==> config.mk <==
export PLATFORM = ihp-sg13g2
export DESIGN_NAME = c16_mdu
export DESIGN_NICKNAME = d
export VERILOG_FILES = /design/src/rtl/c16_pkg.sv /design/src/rtl/c16_mdu.sv
export SDC_FILE = /design/constraint.sdc
export NUM_CORES = 1
export LEC_CHECK = 0
export BUFFER_PORTS_ARGS = -buffer_cell sg13g2_buf_2
export CAP_MARGIN = 25
export CORE_ASPECT_RATIO = 2
export CORE_UTILIZATION = 45
export CTS_BUF_LIST = sg13g2_buf_4 sg13g2_buf_8 sg13g2_buf_16
export CTS_CLUSTER_SIZE = 5
export DETAILED_ROUTE_END_ITERATION = 10
export PLACE_DENSITY_LB_ADDON = 0.05
export SYNTH_ARGS = -nofsm -noshare
export SYNTH_HDL_FRONTEND = slang
export SYNTH_SLANG_ARGS = --single-unit
==> constraint.sdc <==
create_clock -name clk -period 2.7 [get_ports clk]
set_clock_uncertainty 0.15 [all_clocks]
set_input_delay 0.27 -clock clk [delete_from_list [all_inputs] [get_ports clk]]
set_output_delay 0.27 -clock clk [all_outputs]
set_load 0.03 [all_outputs]
==> src/rtl/c16_pkg.sv <==
// c16_pkg -- shared definitions for the c16 multiply/divide unit.
//
// Holds the MDU sequencer state encoding and the op_div / op_signed
// encodings so the c16 core's xmul/xdiv states can drive the unit with
// the same names the unit uses internally.
package c16_pkg;

  // MDU sequencer states.
  //   ST_IDLE : waiting for start; results from the last operation held.
  //   ST_RUN  : one shift-add / shift-subtract step per cycle.
  //   ST_FIX  : sign correction and result registration; pulses done.
  typedef enum logic [1:0] {
    ST_IDLE = 2'd0,
    ST_RUN  = 2'd1,
    ST_FIX  = 2'd2
  } c16_state_t;

  // op_div encoding
  localparam logic OP_MUL      = 1'b0;
  localparam logic OP_DIV      = 1'b1;

  // op_signed encoding
  localparam logic OP_UNSIGNED = 1'b0;
  localparam logic OP_SIGNED   = 1'b1;

endpackage

==> src/rtl/c16_mdu.sv <==
// c16_mdu -- iterative radix-2 multiply / restoring divide unit.
//
// Ports:
//   clk        sole clock, rising edge
//   resetn     asynchronous active-low reset
//   start      request a new operation (sampled only in ST_IDLE)
//   op_div     OP_MUL / OP_DIV
//   op_signed  OP_UNSIGNED / OP_SIGNED
//   a, b       multiplicand/multiplier or dividend/divisor
//   busy       operation in progress (low in the cycle done is high)
//   done       one-cycle pulse: res_lo/res_hi/div_zero are valid
//   res_lo     low product half or quotient
//   res_hi     high product half or remainder
//   div_zero   divide with b == 0 (res_lo = all ones, res_hi = a)
//   dbg_state  current sequencer state, for observation only
//
// Handshake: start is accepted on a rising edge where the unit is in
// ST_IDLE and start is high; a, b, op_div and op_signed are captured on
// that edge and are don't-care afterwards. Exactly one done pulse follows
// each accepted start (WIDTH+1 edges later, or 1 edge for divide by
// zero) unless resetn intervenes. start while busy is dropped. A start
// presented while done is high is accepted (the unit is already idle).
//
// Datapath: a 2*WIDTH+1 bit shift register acc holds the partial
// product / partial remainder in the upper WIDTH+1 bits and the
// multiplier / dividend-quotient in the lower WIDTH bits. A single
// WIDTH+1 bit adder serves both operations: for divide the addend is
// inverted with carry-in set, giving rem - divisor.
module c16_mdu
  import c16_pkg::*;
#(
  parameter int WIDTH = 16
) (
  input  logic             clk,
  input  logic             resetn,
  input  logic             start,
  input  logic             op_div,
  input  logic             op_signed,
  input  logic [WIDTH-1:0] a,
  input  logic [WIDTH-1:0] b,
  output logic             busy,
  output logic             done,
  output logic [WIDTH-1:0] res_lo,
  output logic [WIDTH-1:0] res_hi,
  output logic             div_zero,
  output c16_state_t       dbg_state
);

  localparam int              CW       = $clog2(WIDTH) + 1;
  localparam logic [CW-1:0]   CNT_LAST = CW'(WIDTH - 1);
  localparam logic [CW-1:0]   CNT_ONE  = CW'(1);

  c16_state_t         state;
  logic [CW-1:0]      cnt;
  logic [2*WIDTH:0]   acc;
  logic [WIDTH-1:0]   m;        // multiplicand or divisor magnitude
  logic               is_div;
  logic               neg_lo;   // negate product / quotient in ST_FIX
  logic               neg_hi;   // negate remainder in ST_FIX
  logic               dz;       // divide by zero in flight

  assign dbg_state = state;

  // Operand magnitudes, formed at acceptance. The most negative value
  // maps onto itself, which read as unsigned is the correct magnitude.
  logic             a_neg, b_neg;
  logic [WIDTH-1:0] a_mag, b_mag;

  always_comb begin
    a_neg = (op_signed == OP_SIGNED) & a[WIDTH-1];
    b_neg = (op_signed == OP_SIGNED) & b[WIDTH-1];
    a_mag = a_neg ? (~a + WIDTH'(1)) : a;
    b_mag = b_neg ? (~b + WIDTH'(1)) : b;
  end

  // Shared adder/subtractor and the next value of acc for one step.
  logic [WIDTH:0]   add_x, add_y, add_sum;
  logic [2*WIDTH:0] mul_next, div_next;

  always_comb begin
    if (is_div) begin
      // Partial remainder after the left shift: acc[2W-1:W-1].
      add_x = acc[2*WIDTH-1:WIDTH-1];
      add_y = ~{1'b0, m};
    end else begin
      add_x = acc[2*WIDTH:WIDTH];
      add_y = acc[0] ? {1'b0, m} : '0;
    end
    add_sum  = add_x + add_y + {{WIDTH{1'b0}}, is_div};
    mul_next = {1'b0, add_sum, acc[WIDTH-1:1]};
    // No borrow (sum MSB clear) means the divisor fit: keep the
    // difference and shift in a 1 quotient bit; otherwise restore.
    if (!add_sum[WIDTH])
      div_next = {add_sum, acc[WIDTH-2:0], 1'b1};
    else
      div_next = {acc[2*WIDTH-1:WIDTH-1], acc[WIDTH-2:0], 1'b0};
  end

  // Sign-corrected results, consumed in ST_FIX.
  logic [2*WIDTH-1:0] prod_fix;
  logic [WIDTH-1:0]   quo_fix, rem_fix;

  always_comb begin
    prod_fix = neg_lo ? (~acc[2*WIDTH-1:0] + (2*WIDTH)'(1)) : acc[2*WIDTH-1:0];
    quo_fix  = neg_lo ? (~acc[WIDTH-1:0] + WIDTH'(1)) : acc[WIDTH-1:0];
    rem_fix  = neg_hi ? (~acc[2*WIDTH-1:WIDTH] + WIDTH'(1)) : acc[2*WIDTH-1:WIDTH];
  end

  always_ff @(posedge clk or negedge resetn) begin
    if (!resetn) begin
      state    <= ST_IDLE;
      cnt      <= '0;
      acc      <= '0;
      m        <= '0;
      is_div   <= 1'b0;
      neg_lo   <= 1'b0;
      neg_hi   <= 1'b0;
      dz       <= 1'b0;
      busy     <= 1'b0;
      done     <= 1'b0;
      res_lo   <= '0;
      res_hi   <= '0;
      div_zero <= 1'b0;
    end else begin
      done <= 1'b0;
      case (state)
        ST_IDLE: begin
          if (start) begin
            busy   <= 1'b1;
            cnt    <= '0;
            is_div <= op_div;
            if (op_div == OP_DIV && b == '0) begin
              // Keep the raw dividend; it is returned as res_hi.
              dz    <= 1'b1;
              acc   <= {{(WIDTH+1){1'b0}}, a};
              m     <= '0;
              state <= ST_FIX;
            end else begin
              dz     <= 1'b0;
              neg_lo <= a_neg ^ b_neg;
              neg_hi <= a_neg;
              if (op_div == OP_DIV) begin
                acc <= {{(WIDTH+1){1'b0}}, a_mag};
                m   <= b_mag;
              end else begin
                acc <= {{(WIDTH+1){1'b0}}, b_mag};
                m   <= a_mag;
              end
              state <= ST_RUN;
            end
          end
        end

        ST_RUN: begin
          acc <= is_div ? div_next : mul_next;
          if (cnt == CNT_LAST) begin
            cnt   <= '0;
            state <= ST_FIX;
          end else begin
            cnt <= cnt + CNT_ONE;
          end
        end

        ST_FIX: begin
          if (dz) begin
            res_lo   <= '1;
            res_hi   <= acc[WIDTH-1:0];
            div_zero <= 1'b1;
          end else if (is_div) begin
            res_lo   <= quo_fix;
            res_hi   <= rem_fix;
            div_zero <= 1'b0;
          end else begin
            res_lo   <= prod_fix[WIDTH-1:0];
            res_hi   <= prod_fix[2*WIDTH-1:WIDTH];
            div_zero <= 1'b0;
          end
          done  <= 1'b1;
          busy  <= 1'b0;
          state <= ST_IDLE;
        end

        default: begin
          busy  <= 1'b0;
          state <= ST_IDLE;
        end
      endcase
    end
  end

endmodule
==> flow_summary.html, run 1 <==
<table>
<tr><th>Metric</th><th>Value</th></tr>
<tr><th colspan="2">Drt</th></tr>
<tr><td>Initial DRC count</td><td>581</td></tr>
<tr><td>Routed Wire Length</td><td>35,400 µm</td></tr>
<tr><td>Detailed-route vias per instance</td><td>6.70</td></tr>
<tr><td>Wire length on Metal4</td><td>2470 µm</td></tr>
<tr><td>Total iterations of the first detailed-routing run</td><td>4</td></tr>
<tr><td>Wire length per cell</td><td>29.7 µm</td></tr>
<tr><td>Antenna-violating nets left</td><td>0</td></tr>
<tr><td>DRC errors left</td><td>0</td></tr>
<tr><td>Top metal layer carrying routed signals</td><td>Metal5</td></tr>
<tr><td>Routed Metal2 length</td><td>20,000 µm</td></tr>
<tr><td>Metal3 routed wirelength</td><td>12,900 µm</td></tr>
<tr><td>Number of vias in the routed layout</td><td>7,991</td></tr>
<tr><th colspan="2">Worst setup path</th></tr>
<tr><td>Largest driver fanout on the critical path</td><td>8</td></tr>
<tr><td>CP startpoint kind</td><td>flop</td></tr>
<tr><td>Element type at the critical path end</td><td>flop</td></tr>
<tr><td>WS Path Type</td><td>reg2reg</td></tr>
<tr><td>Critical path arrival</td><td>2.52 ns</td></tr>
<tr><td>Required time of the critical path</td><td>2.70 ns</td></tr>
<tr><td>R2R depth</td><td>15</td></tr>
<tr><th colspan="2">Outcome</th></tr>
<tr><td>Violated checks</td><td>max-fanout violations</td></tr>
<tr><td>Outcome</td><td>complete, but fails checks</td></tr>
<tr><th colspan="2">Pwr</th></tr>
<tr><td>Comb power frac</td><td>48.1%</td></tr>
<tr><td>Pwr per Cell Area</td><td>567 nW/µm²</td></tr>
<tr><td>Switch share</td><td>39.5%</td></tr>
<tr><td>Design internal power</td><td>5.35 mW</td></tr>
<tr><td>Power share of the sequential group</td><td>36.8%</td></tr>
<tr><td>Peak supply drop</td><td>13.1 mV</td></tr>
<tr><td>Sw Pwr</td><td>3.50 mW</td></tr>
<tr><td>Leakage power of the design</td><td>1030 nW</td></tr>
<tr><td>Share of total power in the clock network</td><td>15.1%</td></tr>
<tr><th colspan="2">Floorplanning</th></tr>
<tr><td>Core region area</td><td>31,300 µm²</td></tr>
<tr><td>Height of the die</td><td>287 µm</td></tr>
<tr><td>Initial standard-cell utilization of the core</td><td>45.5%</td></tr>
<tr><td>Number of top-level pins</td><td>74</td></tr>
<tr><td>Number of core rows</td><td>66</td></tr>
<tr><td>Number of tap cells inserted</td><td>0</td></tr>
<tr><td>X dimension of the die</td><td>161 µm</td></tr>
<tr><td>Die outline area</td><td>46,100 µm²</td></tr>
<tr><th colspan="2">Finish</th></tr>
<tr><td>Design area</td><td>15,600 µm²</td></tr>
<tr><td>Layout overhead on the synthesized area</td><td>9.78%</td></tr>
<tr><td>Share of layout cells above drive strength 1</td><td>9.23%</td></tr>
<tr><td>Layout Nets</td><td>1,230</td></tr>
<tr><td>Cell Count, Final, Fillers Out</td><td>1,192</td></tr>
<tr><td>Total inserted antenna cells</td><td>0</td></tr>
<tr><th colspan="2">Logic synthesis</th></tr>
<tr><td>Post-synth net total</td><td>1,122</td></tr>
<tr><td>Number of register bits inferred by synthesis</td><td>95</td></tr>
<tr><td>Number of standard cells after synthesis</td><td>1,085</td></tr>
<tr><td>Number of synthesis warnings</td><td>1</td></tr>
<tr><td>Largest area contributor in the netlist</td><td>dfrbpq_1</td></tr>
<tr><td>Leading cell types by total area after synthesis</td><td>dfrbpq_1, o21ai_1, xnor2_1</td></tr>
<tr><td>Portion of the post-synthesis area used by sequential elements</td><td>32.7%</td></tr>
<tr><td>Distinct cells, synth</td><td>35</td></tr>
<tr><td>List of most frequent post-synthesis cells</td><td>o21ai_1, nand2_1, dfrbpq_1</td></tr>
<tr><td>Top flip-flop cell by instance count after synthesis</td><td>dfrbpq_1</td></tr>
<tr><td>Mean instance size in the synthesized netlist</td><td>13.1 µm²</td></tr>
<tr><td>Most used standard cell by instance count after synthesis</td><td>o21ai_1</td></tr>
<tr><td>Area of the mapped netlist</td><td>14,200 µm²</td></tr>
<tr><td>Yosys top cell area share</td><td>32.7%</td></tr>
<tr><th colspan="2">STA</th></tr>
<tr><td>Final hold slack</td><td>0.0553 ns</td></tr>
<tr><td>Number of setup violations in the final report</td><td>0</td></tr>
<tr><td>Pins over their fanout limit</td><td>1</td></tr>
<tr><td>Number of failing hold endpoints at the final stage</td><td>0</td></tr>
<tr><td>Max Fclk</td><td>398 MHz</td></tr>
<tr><td>Transition time at the pin with the least slew margin</td><td>0.454 ns</td></tr>
<tr><td>Crit path setup slack, layout</td><td>0.186 ns</td></tr>
<tr><td>Final Cycle Share</td><td>93.1%</td></tr>
<tr><td>RSZ-0062 raised after global routing</td><td>false</td></tr>
<tr><td>Worst slew margin</td><td>81.9%</td></tr>
<tr><td>Final min period</td><td>2.51 ns</td></tr>
<tr><td>Number of slew-limit violations in the final report</td><td>0</td></tr>
<tr><th colspan="2">CTS</th></tr>
<tr><td># Post-CTS Setup Buffers</td><td>0</td></tr>
<tr><td>Count of clock tree sinks</td><td>95</td></tr>
<tr><td>Clock tree from TritonCTS</td><td>done</td></tr>
<tr><td>Clock Path Buffers</td><td>2</td></tr>
<tr><td>Total number of H-tree levels</td><td>4</td></tr>
<tr><td>Buffer type at the clock tree root</td><td>buf_8</td></tr>
<tr><td>Source-to-sink clock delay at the later pin of the worst-skew pair</td><td>0.31 ns</td></tr>
<tr><td>Clock buffers created by TritonCTS</td><td>17</td></tr>
<tr><td>Clock-pin slew of the registers on the worst-case setup and hold paths</td><td>0.03 ns</td></tr>
<tr><th colspan="2">Global routing</th></tr>
<tr><td>Overall global routing resource usage</td><td>10.5%</td></tr>
<tr><td>Global-route wire length before repair</td><td>53,900 µm</td></tr>
<tr><td>Maximum number of pins on one net before global-route repair</td><td>17</td></tr>
<tr><td>Number of global-route vias before repair</td><td>7,585</td></tr>
<tr><td>Overflow left after global routing</td><td>0</td></tr>
<tr><td>Initial antenna violation count</td><td>0</td></tr>
<tr><th colspan="2">Placement</th></tr>
<tr><td>Routability cong.</td><td>0.494</td></tr>
<tr><td>Port buffer count</td><td>73</td></tr>
<tr><td>Placed cell areas</td><td>14,900 µm²</td></tr>
<tr><td>Setup slack after placement</td><td>-0.0311 ns</td></tr>
<tr><td>Half-perimeter wire length after detailed placement</td><td>29,000 µm</td></tr>
<tr><td>Cells after DPL</td><td>1,173</td></tr>
<tr><th colspan="2">Flow run</th></tr>
<tr><td>Max-cap violation count</td><td>0</td></tr>
<tr><th colspan="2">Min path</th></tr>
<tr><td>Depth of the worst hold-timing path</td><td>3</td></tr>
<tr><td>Kind of path behind the tightest hold check</td><td>in2reg</td></tr>
</table>
cell usage in the layout (no fill, tap or decap), types with 2 or more instances in the layout:
cell type / Yosys / layout
nand2b_1: 19 / 19
xnor2_1: 75 / 75
buf_1: 75 / 108
nor3_1: 24 / 24
o21ai_1: 156 / 156
or3_1: 5 / 5
nor4_2: 3 / 3
and2_1: 15 / 15
a22oi_1: 44 / 44
a21o_1: 21 / 21
mux2_1: 31 / 31
buf_8: 2 / 2
nor2b_1: 19 / 19
inv_1: 65 / 66
nand4_1: 6 / 6
inv_2: 2 / 2
and3_1: 7 / 7
or2_1: 14 / 14
buf_2: 15 / 79
nand3b_1: 8 / 8
nor2_1: 88 / 88
nand3_1: 15 / 15
nor4_1: 7 / 7
or4_1: 3 / 3
xor2_1: 29 / 29
dfrbpq_1: 95 / 94
a21oi_1: 91 / 91
a221oi_1: 9 / 9
buf_16: 2 / 16
nand2_1: 127 / 127
nor2_2: 2 / 2
a21oi_2: 2 / 2
state kept, by name, summed over array words and instances, names as in the netlist:
| name | flops |
|---|---|
| dbg_state | 2 |
| is_div | 1 |
| res_lo | 16 |
| busy | 1 |
| res_hi | 16 |
| dz | 1 |
| m | 16 |
| cnt | 5 |
| acc | 33 |
| neg_lo | 1 |
| div_zero | 1 |
| neg_hi | 1 |
| done | 1 |
layout make-up:
| type | instances | area (µm²) |
|---|---|---|
| sequential | 95 | 4660 |
| fill | 1973 | 15600 |
| clock buffer | 17 | 749 |
| clock inverter | 1 | 5.44 |
| inverter | 67 | 368 |
| timing repair buffer | 190 | 1550 |
| multi-input combinational | 822 | 8290 |
timing repair:
action	CTS	global route
hold buffers	0	1
endpoints found under the setup margin	0	14
resized for setup	0	2
endpoints found under the hold margin	0	1
metrics by stage:
stage | power [mW] | utilization [%] | TNS [ns]
after floorplan | 6.34 | - | 0
after global placement | 7.52 | 47.5 | 0
after detailed placement | 7.52 | 47.5 | -0.0546
after CTS | 8.88 | 49.9 | 0
after global routing | 9.46 | 50.0 | 0
final | 8.86 | 50.0 | 0
logic make-up after synthesis:
group / share of synthesized area, %
compound gates: 22.2
xor+xnor: 10.6
buf+inv: 9.05
flops: 32.7
mux: 3.95
simple gates: 21.5
routing by layer:
metal,vias up,track usage (%)
Metal5,-,0
Metal4,2,0.532
Metal3,317,13.3
Metal2,3721,30.4
Metal1,3951,-
power groups by stage:
stage | registers (mW) | clock network [mW] | logic [mW]
floorplan | 3.15 | 0 | 3.19
global placement | 3.28 | 0 | 4.24
detailed placement | 3.28 | 0 | 4.24
CTS | 3.27 | 1.35 | 4.26
global route | 3.34 | 1.41 | 4.71
finish | 3.26 | 1.34 | 4.26
critical path, cell delays in order (launching register included):
cell and delay, ns:
dfrbpq_2 0.25, buf_8 0.11, buf_2 0.08, nand3_1 0.04, nand3_1 0.12, a221oi_1 0.24, nand4_1 0.16, a21oi_2 0.13
a21o_2 0.12, nand4_1 0.16, a221oi_1 0.18, a22oi_1 0.12, nand2b_1 0.14, buf_4 0.13, mux2_1 0.13, a221oi_1 0.12
final timing paths:
path                                    startpoint                   to  slack, ns
worst max-delay path            acc[0]$_DFFE_PN0P_   acc[0]$_DFFE_PN0P_       0.19
worst min-delay path                        op_div   is_div$_DFFE_PN0P_       0.06
worst max register to register  acc[0]$_DFFE_PN0P_   acc[0]$_DFFE_PN0P_       0.19
worst min register to register  cnt[4]$_DFFE_PN0P_   cnt[4]$_DFFE_PN0P_       0.13
max in group asynchronous                   resetn  acc[22]$_DFFE_PN0P_       1.56
min in group asynchronous                   resetn     m[9]$_DFFE_PN0P_       0.13
Power figures use the tool's default switching activity.
==> inputs of run 2 (changes only) <==
- CORE_ASPECT_RATIO: 2 -> 1.25
==> run 2 against run 1 <==
The flow still finishes with violations (max-fanout violations). Hold slack worse by 0.0013 ns. Fmax rose by 2.1%. Global-route usage decreased by 0.64 points. Non-clock buffer count decreased by 8. Register-to-register slack improved by 0.05 ns. Final cell count fell by 0.67%. Power is 0.50% lower. Sequential share of layout area up 0.069 points. Worst setup slack better by 0.052 ns. Core utilization rose by 0.076 points. Critical path depth did not move. Count of clock-buffer cells in the layout unchanged.
==> flow_summary.html, run 2 (same netlist as run 1, synthesis figures left out) <==
<table>
<tr><th>Metric</th><th>Value</th></tr>
<tr><th colspan="2">STA</th></tr>
<tr><td>Transition time at the pin with the least slew margin</td><td>0.419 ns (-0.0341 ns)</td></tr>
<tr><td>RSZ-0062 raised after global routing</td><td>false</td></tr>
<tr><td>Sum of negative setup slack</td><td>0 ns (unchanged)</td></tr>
<tr><td>Crit path setup slack, layout</td><td>0.238 ns (+0.0520 ns)</td></tr>
<tr><td>Final hold slack</td><td>0.0540 ns (-0.00130 ns)</td></tr>
<tr><td>Final min period</td><td>2.46 ns (-0.0520 ns)</td></tr>
<tr><td>Number of failing hold endpoints at the final stage</td><td>0 (unchanged)</td></tr>
<tr><td>Final Cycle Share</td><td>91.2% (-1.9 points)</td></tr>
<tr><td>Max Fclk</td><td>406 MHz (+2.1%)</td></tr>
<tr><td>Number of setup violations in the final report</td><td>0 (unchanged)</td></tr>
<tr><td>Pins over their fanout limit</td><td>1 (unchanged)</td></tr>
<tr><td>Worst slew margin</td><td>83.3% (+1.4 points)</td></tr>
<tr><td>Number of slew-limit violations in the final report</td><td>0 (unchanged)</td></tr>
<tr><th colspan="2">CTS</th></tr>
<tr><td>Total number of H-tree levels</td><td>4 (unchanged)</td></tr>
<tr><td>Buffer type at the clock tree root</td><td>buf_8</td></tr>
<tr><td>Clock tree from TritonCTS</td><td>done</td></tr>
<tr><td>Number of hold buffers added after CTS</td><td>0 (unchanged)</td></tr>
<tr><td>Count of clock tree sinks</td><td>95 (unchanged)</td></tr>
<tr><td>Number of resized instances in the post-cts repair step</td><td>0 (unchanged)</td></tr>
<tr><td>Clock buffers created by TritonCTS</td><td>17 (unchanged)</td></tr>
<tr><td>Clock Path Buffers</td><td>2 (unchanged)</td></tr>
<tr><td>Source-to-sink clock delay at the later pin of the worst-skew pair</td><td>0.30 ns (about the same)</td></tr>
<tr><td># Post-CTS Setup Buffers</td><td>0 (unchanged)</td></tr>
<tr><td>Clock-pin slew of the registers on the worst-case setup and hold paths</td><td>0.03 ns (about the same)</td></tr>
<tr><th colspan="2">Worst setup path</th></tr>
<tr><td>Largest driver fanout on the critical path</td><td>8 (unchanged)</td></tr>
<tr><td>Crit path launch</td><td>acc[0]$_DFFE_PN0P_</td></tr>
<tr><td>Critical path arrival</td><td>2.50 ns (-0.02 ns)</td></tr>
<tr><td>Required time of the critical path</td><td>2.73 ns (+0.03 ns)</td></tr>
<tr><td>WS Path Type</td><td>reg2reg</td></tr>
<tr><td>CP startpoint kind</td><td>flop</td></tr>
<tr><td>Element type at the critical path end</td><td>flop</td></tr>
<tr><td>Worst reg2reg path startpoint</td><td>acc[0]$_DFFE_PN0P_</td></tr>
<tr><th colspan="2">Floorplanning</th></tr>
<tr><td>Number of top-level pins</td><td>74 (unchanged)</td></tr>
<tr><td>Number of tap cells inserted</td><td>0 (unchanged)</td></tr>
<tr><td>Core region area</td><td>31,100 µm² (-0.38%)</td></tr>
<tr><td>Die outline area</td><td>45,400 µm² (-1.5%)</td></tr>
<tr><td>Number of core rows</td><td>52 (-21%)</td></tr>
<tr><td>Height of the die</td><td>234 µm (-18%)</td></tr>
<tr><td>X dimension of the die</td><td>194 µm (+21%)</td></tr>
<tr><td>Initial standard-cell utilization of the core</td><td>45.7% (+0.18 points)</td></tr>
<tr><th colspan="2">Finish</th></tr>
<tr><td>Design area</td><td>15,600 µm² (-0.23%)</td></tr>
<tr><td>Top register by number of flip-flops</td><td>acc</td></tr>
<tr><td>Most frequent standard cell in the layout excluding fill and tap cells</td><td>o21ai_1</td></tr>
<tr><td>Cell Count, Final, Fillers Out</td><td>1,184 (-0.67%)</td></tr>
<tr><td>Final standard cell utilization of the core</td><td>50.1% (+0.076 points)</td></tr>
<tr><td>Share of layout cells above drive strength 1</td><td>9.38% (+0.15 points)</td></tr>
<tr><td>Layout overhead on the synthesized area</td><td>9.52%</td></tr>
<tr><td>Commonest non-fill, non-tap cells in the layout</td><td>o21ai_1, nand2_1, buf_1</td></tr>
<tr><td>Total inserted antenna cells</td><td>0 (unchanged)</td></tr>
<tr><td>Layout Nets</td><td>1,222 (-0.65%)</td></tr>
<tr><td>Flip-flop count of the largest register, all copies and words added</td><td>33 (unchanged)</td></tr>
<tr><th colspan="2">Min path</th></tr>
<tr><td>Hold_sp</td><td>op_signed</td></tr>
<tr><td>Kind of path behind the tightest hold check</td><td>in2reg</td></tr>
<tr><th colspan="2">Pwr</th></tr>
<tr><td>Leakage power of the design</td><td>1030 nW (-0.39%)</td></tr>
<tr><td>Pwr per Cell Area</td><td>565 nW/µm² (-0.27%)</td></tr>
<tr><td>Post-layout power</td><td>8.81 mW (-0.50%)</td></tr>
<tr><td>Peak supply drop</td><td>11.0 mV (-16%)</td></tr>
<tr><th colspan="2">Drt</th></tr>
<tr><td>Detailed-route vias per instance</td><td>6.52 (-2.7%)</td></tr>
<tr><td>Antenna-violating nets left</td><td>0 (unchanged)</td></tr>
<tr><td>Total iterations of the first detailed-routing run</td><td>5 (+1)</td></tr>
<tr><td>Wire length on Metal4</td><td>1290 µm (-48%)</td></tr>
<tr><td>Initial DRC count</td><td>505 (-13%)</td></tr>
<tr><td>Routed Metal2 length</td><td>17,700 µm (-11%)</td></tr>
<tr><td>Wire length per cell</td><td>28.4 µm (-4.4%)</td></tr>
<tr><td>Number of vias in the routed layout</td><td>7,724 (-3.3%)</td></tr>
<tr><td>Routed Wire Length</td><td>33,600 µm (-5.0%)</td></tr>
<tr><td>DRC errors left</td><td>0 (unchanged)</td></tr>
<tr><td>Metal3 routed wirelength</td><td>14,600 µm (+13%)</td></tr>
<tr><th colspan="2">Global routing</th></tr>
<tr><td>Overflow left after global routing</td><td>0 (unchanged)</td></tr>
<tr><td>Global-route wire length before repair</td><td>51,300 µm (-4.8%)</td></tr>
<tr><td>Overall global routing resource usage</td><td>9.87% (-0.64 points)</td></tr>
<tr><td>Maximum number of pins on one net before global-route repair</td><td>17 (unchanged)</td></tr>
<tr><td>Number of global-route vias before repair</td><td>7,519 (-0.87%)</td></tr>
<tr><td>Initial antenna violation count</td><td>0 (unchanged)</td></tr>
<tr><th colspan="2">Placement</th></tr>
<tr><td>Placed cell areas</td><td>14,800 µm² (-0.13%)</td></tr>
<tr><td>Port buffer count</td><td>73 (unchanged)</td></tr>
<tr><td>Setup slack after placement</td><td>0.0685 ns (+0.0995 ns)</td></tr>
<tr><td>Routability cong.</td><td>0.533 (+7.9%)</td></tr>
<tr><td>Half-perimeter wire length after detailed placement</td><td>27,600 µm (-4.8%)</td></tr>
<tr><td>Cells after DPL</td><td>1,166 (-0.60%)</td></tr>
<tr><th colspan="2">Flow run</th></tr>
<tr><td>Max-cap violation count</td><td>0 (unchanged)</td></tr>
<tr><th colspan="2">Outcome</th></tr>
<tr><td>Violated checks</td><td>max-fanout violations</td></tr>
<tr><td>Outcome</td><td>complete, but fails checks</td></tr>
</table>
[run 2: cell count changes in the layout (fill, tap and decap cells not counted)]
cell and delta:
dlygate4sd3_1 -1, buf_1 -8, buf_8 +2, buf_2 -1
[run 2: worst paths after layout]
kind	slack, ns	cells after the start	endpoint
worst min-delay path	0.05	3	neg_lo$_DFFE_PN0P_
min in group asynchronous	0.11	1	acc[28]$_DFFE_PN0P_
worst max-delay path	0.24	15	acc[22]$_DFFE_PN0P_
max in group asynchronous	1.58	4	res_lo[4]$_DFFE_PN0P_
worst max register to register	0.24	15	acc[22]$_DFFE_PN0P_
worst min register to register	0.13	2	div_zero$_DFFE_PN0P_
[run 2: area by class of cell]
type | count | area [µm²]
clock buffers | 17 | 749
clock inverters | 1 | 5.44
fillers | 1959 | 15500
inverters | 67 | 368
multi-input cells | 822 | 8290
flip-flops and latches | 95 | 4660
repair buffers | 182 | 1520
[run 2: report_power, final]
group | total [mW] | internal, mW | switching, mW
combinational | 4.24 | 1.69 | 2.55
sequential | 3.25 | 2.78 | 0.471
clock | 1.32 | 0.888 | 0.429
total | 8.81 | 5.36 | 3.45
[run 2: worst max-delay path, stage by stage (launching register included)]
cell	delay, ns
dfrbpq_1	0.19
buf_8	0.10
buf_1	0.16
and2_1	0.16
xnor2_1	0.08
o21ai_1	0.14
and2_1	0.14
a21oi_1	0.04
nor2_1	0.12
a22oi_1	0.10
or3_1	0.22
a22oi_1	0.12
nand2b_1	0.14
buf_2	0.18
mux2_1	0.19
a21o_1	0.11
[run 2: per-layer routing]
metal | GRT usage [%] | share of wire (%) | vias up
Metal1 | - | - | 3929
Metal3 | 15.3 | 43 | 195
Metal2 | 25.0 | 53 | 3598
Metal4 | 0.0478 | 3.8 | 2
Metal5 | 0 | 0.0089 | -
==> inputs of run 3 (changes only) <==
- CORE_ASPECT_RATIO: 1.25 -> 0.8
- REMOVE_ABC_BUFFERS: unset -> 1
==> run 3 against run 2 <==
The flow still finishes with violations (max-fanout violations). Die area unchanged. Clock power is essentially flat. Via count shrank 3.1%. Hold slack improved by 0.015 ns. Power shrank 0.26%. Non-clock buffer count up 5. Register-to-register slack barely moved. Global-route usage increased by 0.056 points. Largest power group unchanged.
==> flow_summary.html, run 3 (same netlist as run 1, synthesis figures left out) <==
<table>
<tr><th>Metric</th><th>Value</th></tr>
<tr><th colspan="2">Outcome</th></tr>
<tr><td>Outcome</td><td>complete, but fails checks</td></tr>
<tr><td>Violated checks</td><td>max-fanout violations</td></tr>
<tr><th colspan="2">Drt</th></tr>
<tr><td>Total iterations of the first detailed-routing run</td><td>4 (-1)</td></tr>
<tr><td>Detailed-route vias per instance</td><td>6.29 (-3.6%)</td></tr>
<tr><td>Initial DRC count</td><td>309 (-39%)</td></tr>
<tr><td>Antenna-violating nets left</td><td>0 (unchanged)</td></tr>
<tr><td>Wire length per cell</td><td>28.0 µm (-1.3%)</td></tr>
<tr><td>DRC errors left</td><td>0 (unchanged)</td></tr>
<tr><td>Routed Wire Length</td><td>33,300 µm (-0.84%)</td></tr>
<tr><td>Number of vias in the routed layout</td><td>7,481 (-3.1%)</td></tr>
<tr><th colspan="2">Finish</th></tr>
<tr><td>Share of layout cells above drive strength 1</td><td>9.25% (-0.12 points)</td></tr>
<tr><td>Top register by number of flip-flops</td><td>acc</td></tr>
<tr><td>Cell Count, Final, Fillers Out</td><td>1,189 (+0.42%)</td></tr>
<tr><td>Flip-flop count of the largest register, all copies and words added</td><td>33 (unchanged)</td></tr>
<tr><td>Design area</td><td>15,600 µm² (+0.20%)</td></tr>
<tr><td>Filler instances</td><td>1,880 (-4.0%)</td></tr>
<tr><td>Total inserted antenna cells</td><td>0 (unchanged)</td></tr>
<tr><td>Layout Nets</td><td>1,227 (+0.41%)</td></tr>
<tr><td>Layout overhead on the synthesized area</td><td>9.74%</td></tr>
<tr><td>Commonest non-fill, non-tap cells in the layout</td><td>o21ai_1, nand2_1, buf_1</td></tr>
<tr><td>Most frequent standard cell in the layout excluding fill and tap cells</td><td>o21ai_1</td></tr>
<tr><th colspan="2">Global routing</th></tr>
<tr><td>Global-route wire length before repair</td><td>51,500 µm (+0.41%)</td></tr>
<tr><td>Overall global routing resource usage</td><td>9.93% (+0.056 points)</td></tr>
<tr><td>Overflow left after global routing</td><td>0 (unchanged)</td></tr>
<tr><td>Number of global-route vias before repair</td><td>7,721 (+2.7%)</td></tr>
<tr><td>Initial antenna violation count</td><td>0 (unchanged)</td></tr>
<tr><td>Maximum number of pins on one net before global-route repair</td><td>17 (unchanged)</td></tr>
<tr><th colspan="2">Flow run</th></tr>
<tr><td>Max-cap violation count</td><td>0 (unchanged)</td></tr>
<tr><th colspan="2">STA</th></tr>
<tr><td>Number of slew-limit violations in the final report</td><td>0 (unchanged)</td></tr>
<tr><td>Number of setup violations in the final report</td><td>0 (unchanged)</td></tr>
<tr><td>Crit path setup slack, layout</td><td>0.241 ns (+0.00276 ns)</td></tr>
<tr><td>Pins over their fanout limit</td><td>1 (unchanged)</td></tr>
<tr><td>Final Cycle Share</td><td>91.1% (-0.10 points)</td></tr>
<tr><td>Worst slew margin</td><td>81.0% (-2.2 points)</td></tr>
<tr><td>Max Fclk</td><td>407 MHz (+0.11%)</td></tr>
<tr><td>RSZ-0062 raised after global routing</td><td>false</td></tr>
<tr><td>Number of failing hold endpoints at the final stage</td><td>0 (unchanged)</td></tr>
<tr><td>Sum of negative setup slack</td><td>0 ns (unchanged)</td></tr>
<tr><td>Final min period</td><td>2.46 ns (-0.00276 ns)</td></tr>
<tr><td>Transition time at the pin with the least slew margin</td><td>0.475 ns (+0.0559 ns)</td></tr>
<tr><td>Final hold slack</td><td>0.0695 ns (+0.0155 ns)</td></tr>
<tr><th colspan="2">Pwr</th></tr>
<tr><td>Pwr per Cell Area</td><td>563 nW/µm² (-0.46%)</td></tr>
<tr><td>Power share of the sequential group</td><td>36.8% (about the same)</td></tr>
<tr><td>Peak supply drop</td><td>11.6 mV (+5.7%)</td></tr>
<tr><td>Design internal power</td><td>5.36 mW (about the same)</td></tr>
<tr><td>Switch share</td><td>39.0% (-0.17 points)</td></tr>
<tr><td>Sw Pwr</td><td>3.43 mW (-0.70%)</td></tr>
<tr><td>Comb power frac</td><td>48.0% (-0.2 points)</td></tr>
<tr><td>Leakage power of the design</td><td>1010 nW (-1.7%)</td></tr>
<tr><td>Share of total power in the clock network</td><td>15.2% (+0.3 points)</td></tr>
<tr><th colspan="2">CTS</th></tr>
<tr><td>Number of hold buffers added after CTS</td><td>0 (unchanged)</td></tr>
<tr><td>Total number of H-tree levels</td><td>4 (unchanged)</td></tr>
<tr><td>Clock Path Buffers</td><td>2 (unchanged)</td></tr>
<tr><td>Count of clock tree sinks</td><td>95 (unchanged)</td></tr>
<tr><td>Clock-pin slew of the registers on the worst-case setup and hold paths</td><td>0.03 ns (about the same)</td></tr>
<tr><td>Clock buffers created by TritonCTS</td><td>17 (unchanged)</td></tr>
<tr><td>Buffer type at the clock tree root</td><td>buf_8</td></tr>
<tr><td>Clock tree from TritonCTS</td><td>done</td></tr>
<tr><td>Source-to-sink clock delay at the later pin of the worst-skew pair</td><td>0.30 ns (about the same)</td></tr>
<tr><th colspan="2">Worst setup path</th></tr>
<tr><td>CP startpoint kind</td><td>flop</td></tr>
<tr><td>R2R depth</td><td>14 (-1)</td></tr>
<tr><td>Crit path largest cell delay</td><td>0.25 ns (+0.03 ns)</td></tr>
<tr><td>Largest driver fanout on the critical path</td><td>8 (unchanged)</td></tr>
<tr><td>CP Cell Sequence</td><td>buf_8 &gt; and2_1 &gt; xnor2_1 &gt; a221oi_1 &gt; nand4_1 &gt; a21oi_2 &gt; o21ai_1 &gt; a221oi_1 &gt; nor4_1 &gt; a22oi_1 &gt; nand2b_1 &gt; buf_2 &gt; mux2_1 &gt; a221oi_1</td></tr>
<tr><td>Critical path arrival</td><td>2.47 ns (-0.03 ns)</td></tr>
<tr><td>WS Path Type</td><td>reg2reg</td></tr>
<tr><td>Critical Path Stages</td><td>14 (-1)</td></tr>
<tr><td>Critical Path Slowest Stage Cell</td><td>dfrbpq_1</td></tr>
<tr><td>Library cell appearing most often on the critical path</td><td>a221oi_1</td></tr>
<tr><td>Worst Path Buf+Inv</td><td>2 (-1)</td></tr>
<tr><td>Element type at the critical path end</td><td>flop</td></tr>
<tr><td>Critical path's top delay family</td><td>compound AO/OA/AOI/OAI gates</td></tr>
<tr><td>Required time of the critical path</td><td>2.71 ns (-0.02 ns)</td></tr>
<tr><th colspan="2">Floorplanning</th></tr>
<tr><td>Height of the die</td><td>194 µm (-17%)</td></tr>
<tr><td>X dimension of the die</td><td>234 µm (+20%)</td></tr>
<tr><td>Die outline area</td><td>45,400 µm² (unchanged)</td></tr>
<tr><td>Number of tap cells inserted</td><td>0 (unchanged)</td></tr>
<tr><td>Number of top-level pins</td><td>74 (unchanged)</td></tr>
<tr><td>Initial standard-cell utilization of the core</td><td>46.3% (+0.61 points)</td></tr>
<tr><td>Number of core rows</td><td>41 (-21%)</td></tr>
<tr><td>Core region area</td><td>30,700 µm² (-1.3%)</td></tr>
<tr><th colspan="2">Placement</th></tr>
<tr><td>Setup slack after placement</td><td>0.151 ns (+0.0822 ns)</td></tr>
<tr><td>Port buffer count</td><td>73 (unchanged)</td></tr>
<tr><td>Half-perimeter wire length after detailed placement</td><td>27,200 µm (-1.5%)</td></tr>
<tr><td>Placed cell areas</td><td>14,900 µm² (+0.15%)</td></tr>
<tr><td>Routability cong.</td><td>0.504 (-5.4%)</td></tr>
<tr><td>Cells after DPL</td><td>1,170 (+0.34%)</td></tr>
<tr><th colspan="2">Min path</th></tr>
<tr><td>Depth of the worst hold-timing path</td><td>3 (unchanged)</td></tr>
<tr><td>Kind of path behind the tightest hold check</td><td>in2reg</td></tr>
</table>
[run 3: cell count changes in the layout (fill, tap and decap cells not counted)]
cell      delta
dfrbpq_2     -1
dfrbpq_1     +1
buf_8        -1
buf_2        -1
buf_4        +2
buf_1        +5
[run 3: worst min-delay path: stages]
cell     delay (ns)
buf_2          0.10
nand2_1        0.05
o21ai_1        0.06
[run 3: metrics by stage]
step / utilization [%] / total power [mW]
final: 50.8 / 8.79
after global routing: 50.8 / 9.39
after CTS: 50.8 / 8.80
after detailed placement: 48.3 / 7.44
after global placement: 48.3 / 7.44
after floorplan: - / 6.03
[run 3: area by class of cell]
class	count	area, µm²	area share [%]
Clock inverter	1	5.44	0.0348
Sequential cell	95	4650	29.8
Inverter	67	368	2.36
Clock buffer	17	749	4.80
Timing Repair Buffer	187	1550	9.93
Multi-Input combinational cell	822	8290	53.1
[run 3: timing repair]
item | CTS | global route
hold endpoints to repair | 0 | 0
gates resized for setup | 0 | 1
setup buffers | 0 | 1
setup endpoints to repair | 0 | 1
[run 3: path summary, 6_finish.rpt]
| check | slack, ns | startpoint | end |
|---|---|---|---|
| setup / recovery | 0.24 | acc[0]$_DFFE_PN0P_ | acc[0]$_DFFE_PN0P_ |
| hold / removal | 0.07 | op_signed | neg_lo$_DFFE_PN0P_ |
| max in group asynchronous | 1.62 | resetn | res_hi[9]$_DFFE_PN0P_ |
| min in group asynchronous | 0.09 | resetn | m[4]$_DFFE_PN0P_ |
| setup reg to reg | 0.24 | acc[0]$_DFFE_PN0P_ | acc[0]$_DFFE_PN0P_ |
| hold reg to reg | 0.13 | cnt[4]$_DFFE_PN0P_ | cnt[4]$_DFFE_PN0P_ |
[run 3: power groups by stage]
| stage | Clock (mW) | Combinational, mW | Sequential, mW |
|---|---|---|---|
| final | 1.33 | 4.22 | 3.24 |
| after floorplan | 0 | 2.61 | 3.42 |
| after global placement | 0 | 4.19 | 3.25 |
| after CTS | 1.35 | 4.20 | 3.25 |
| after global routing | 1.40 | 4.67 | 3.31 |
| after detailed placement | 0 | 4.18 | 3.26 |
[run 3: routing by layer]
| metal | GRT usage [%] | vias to the layer above | wire length [µm] |
|---|---|---|---|
| Metal5 | 0 | - | 0 |
| Metal4 | 0.168 | 0 | 988 |
| Metal3 | 17.7 | 107 | 16800 |
| Metal2 | 22.3 | 3432 | 15500 |
| Metal1 | - | 3942 | - |
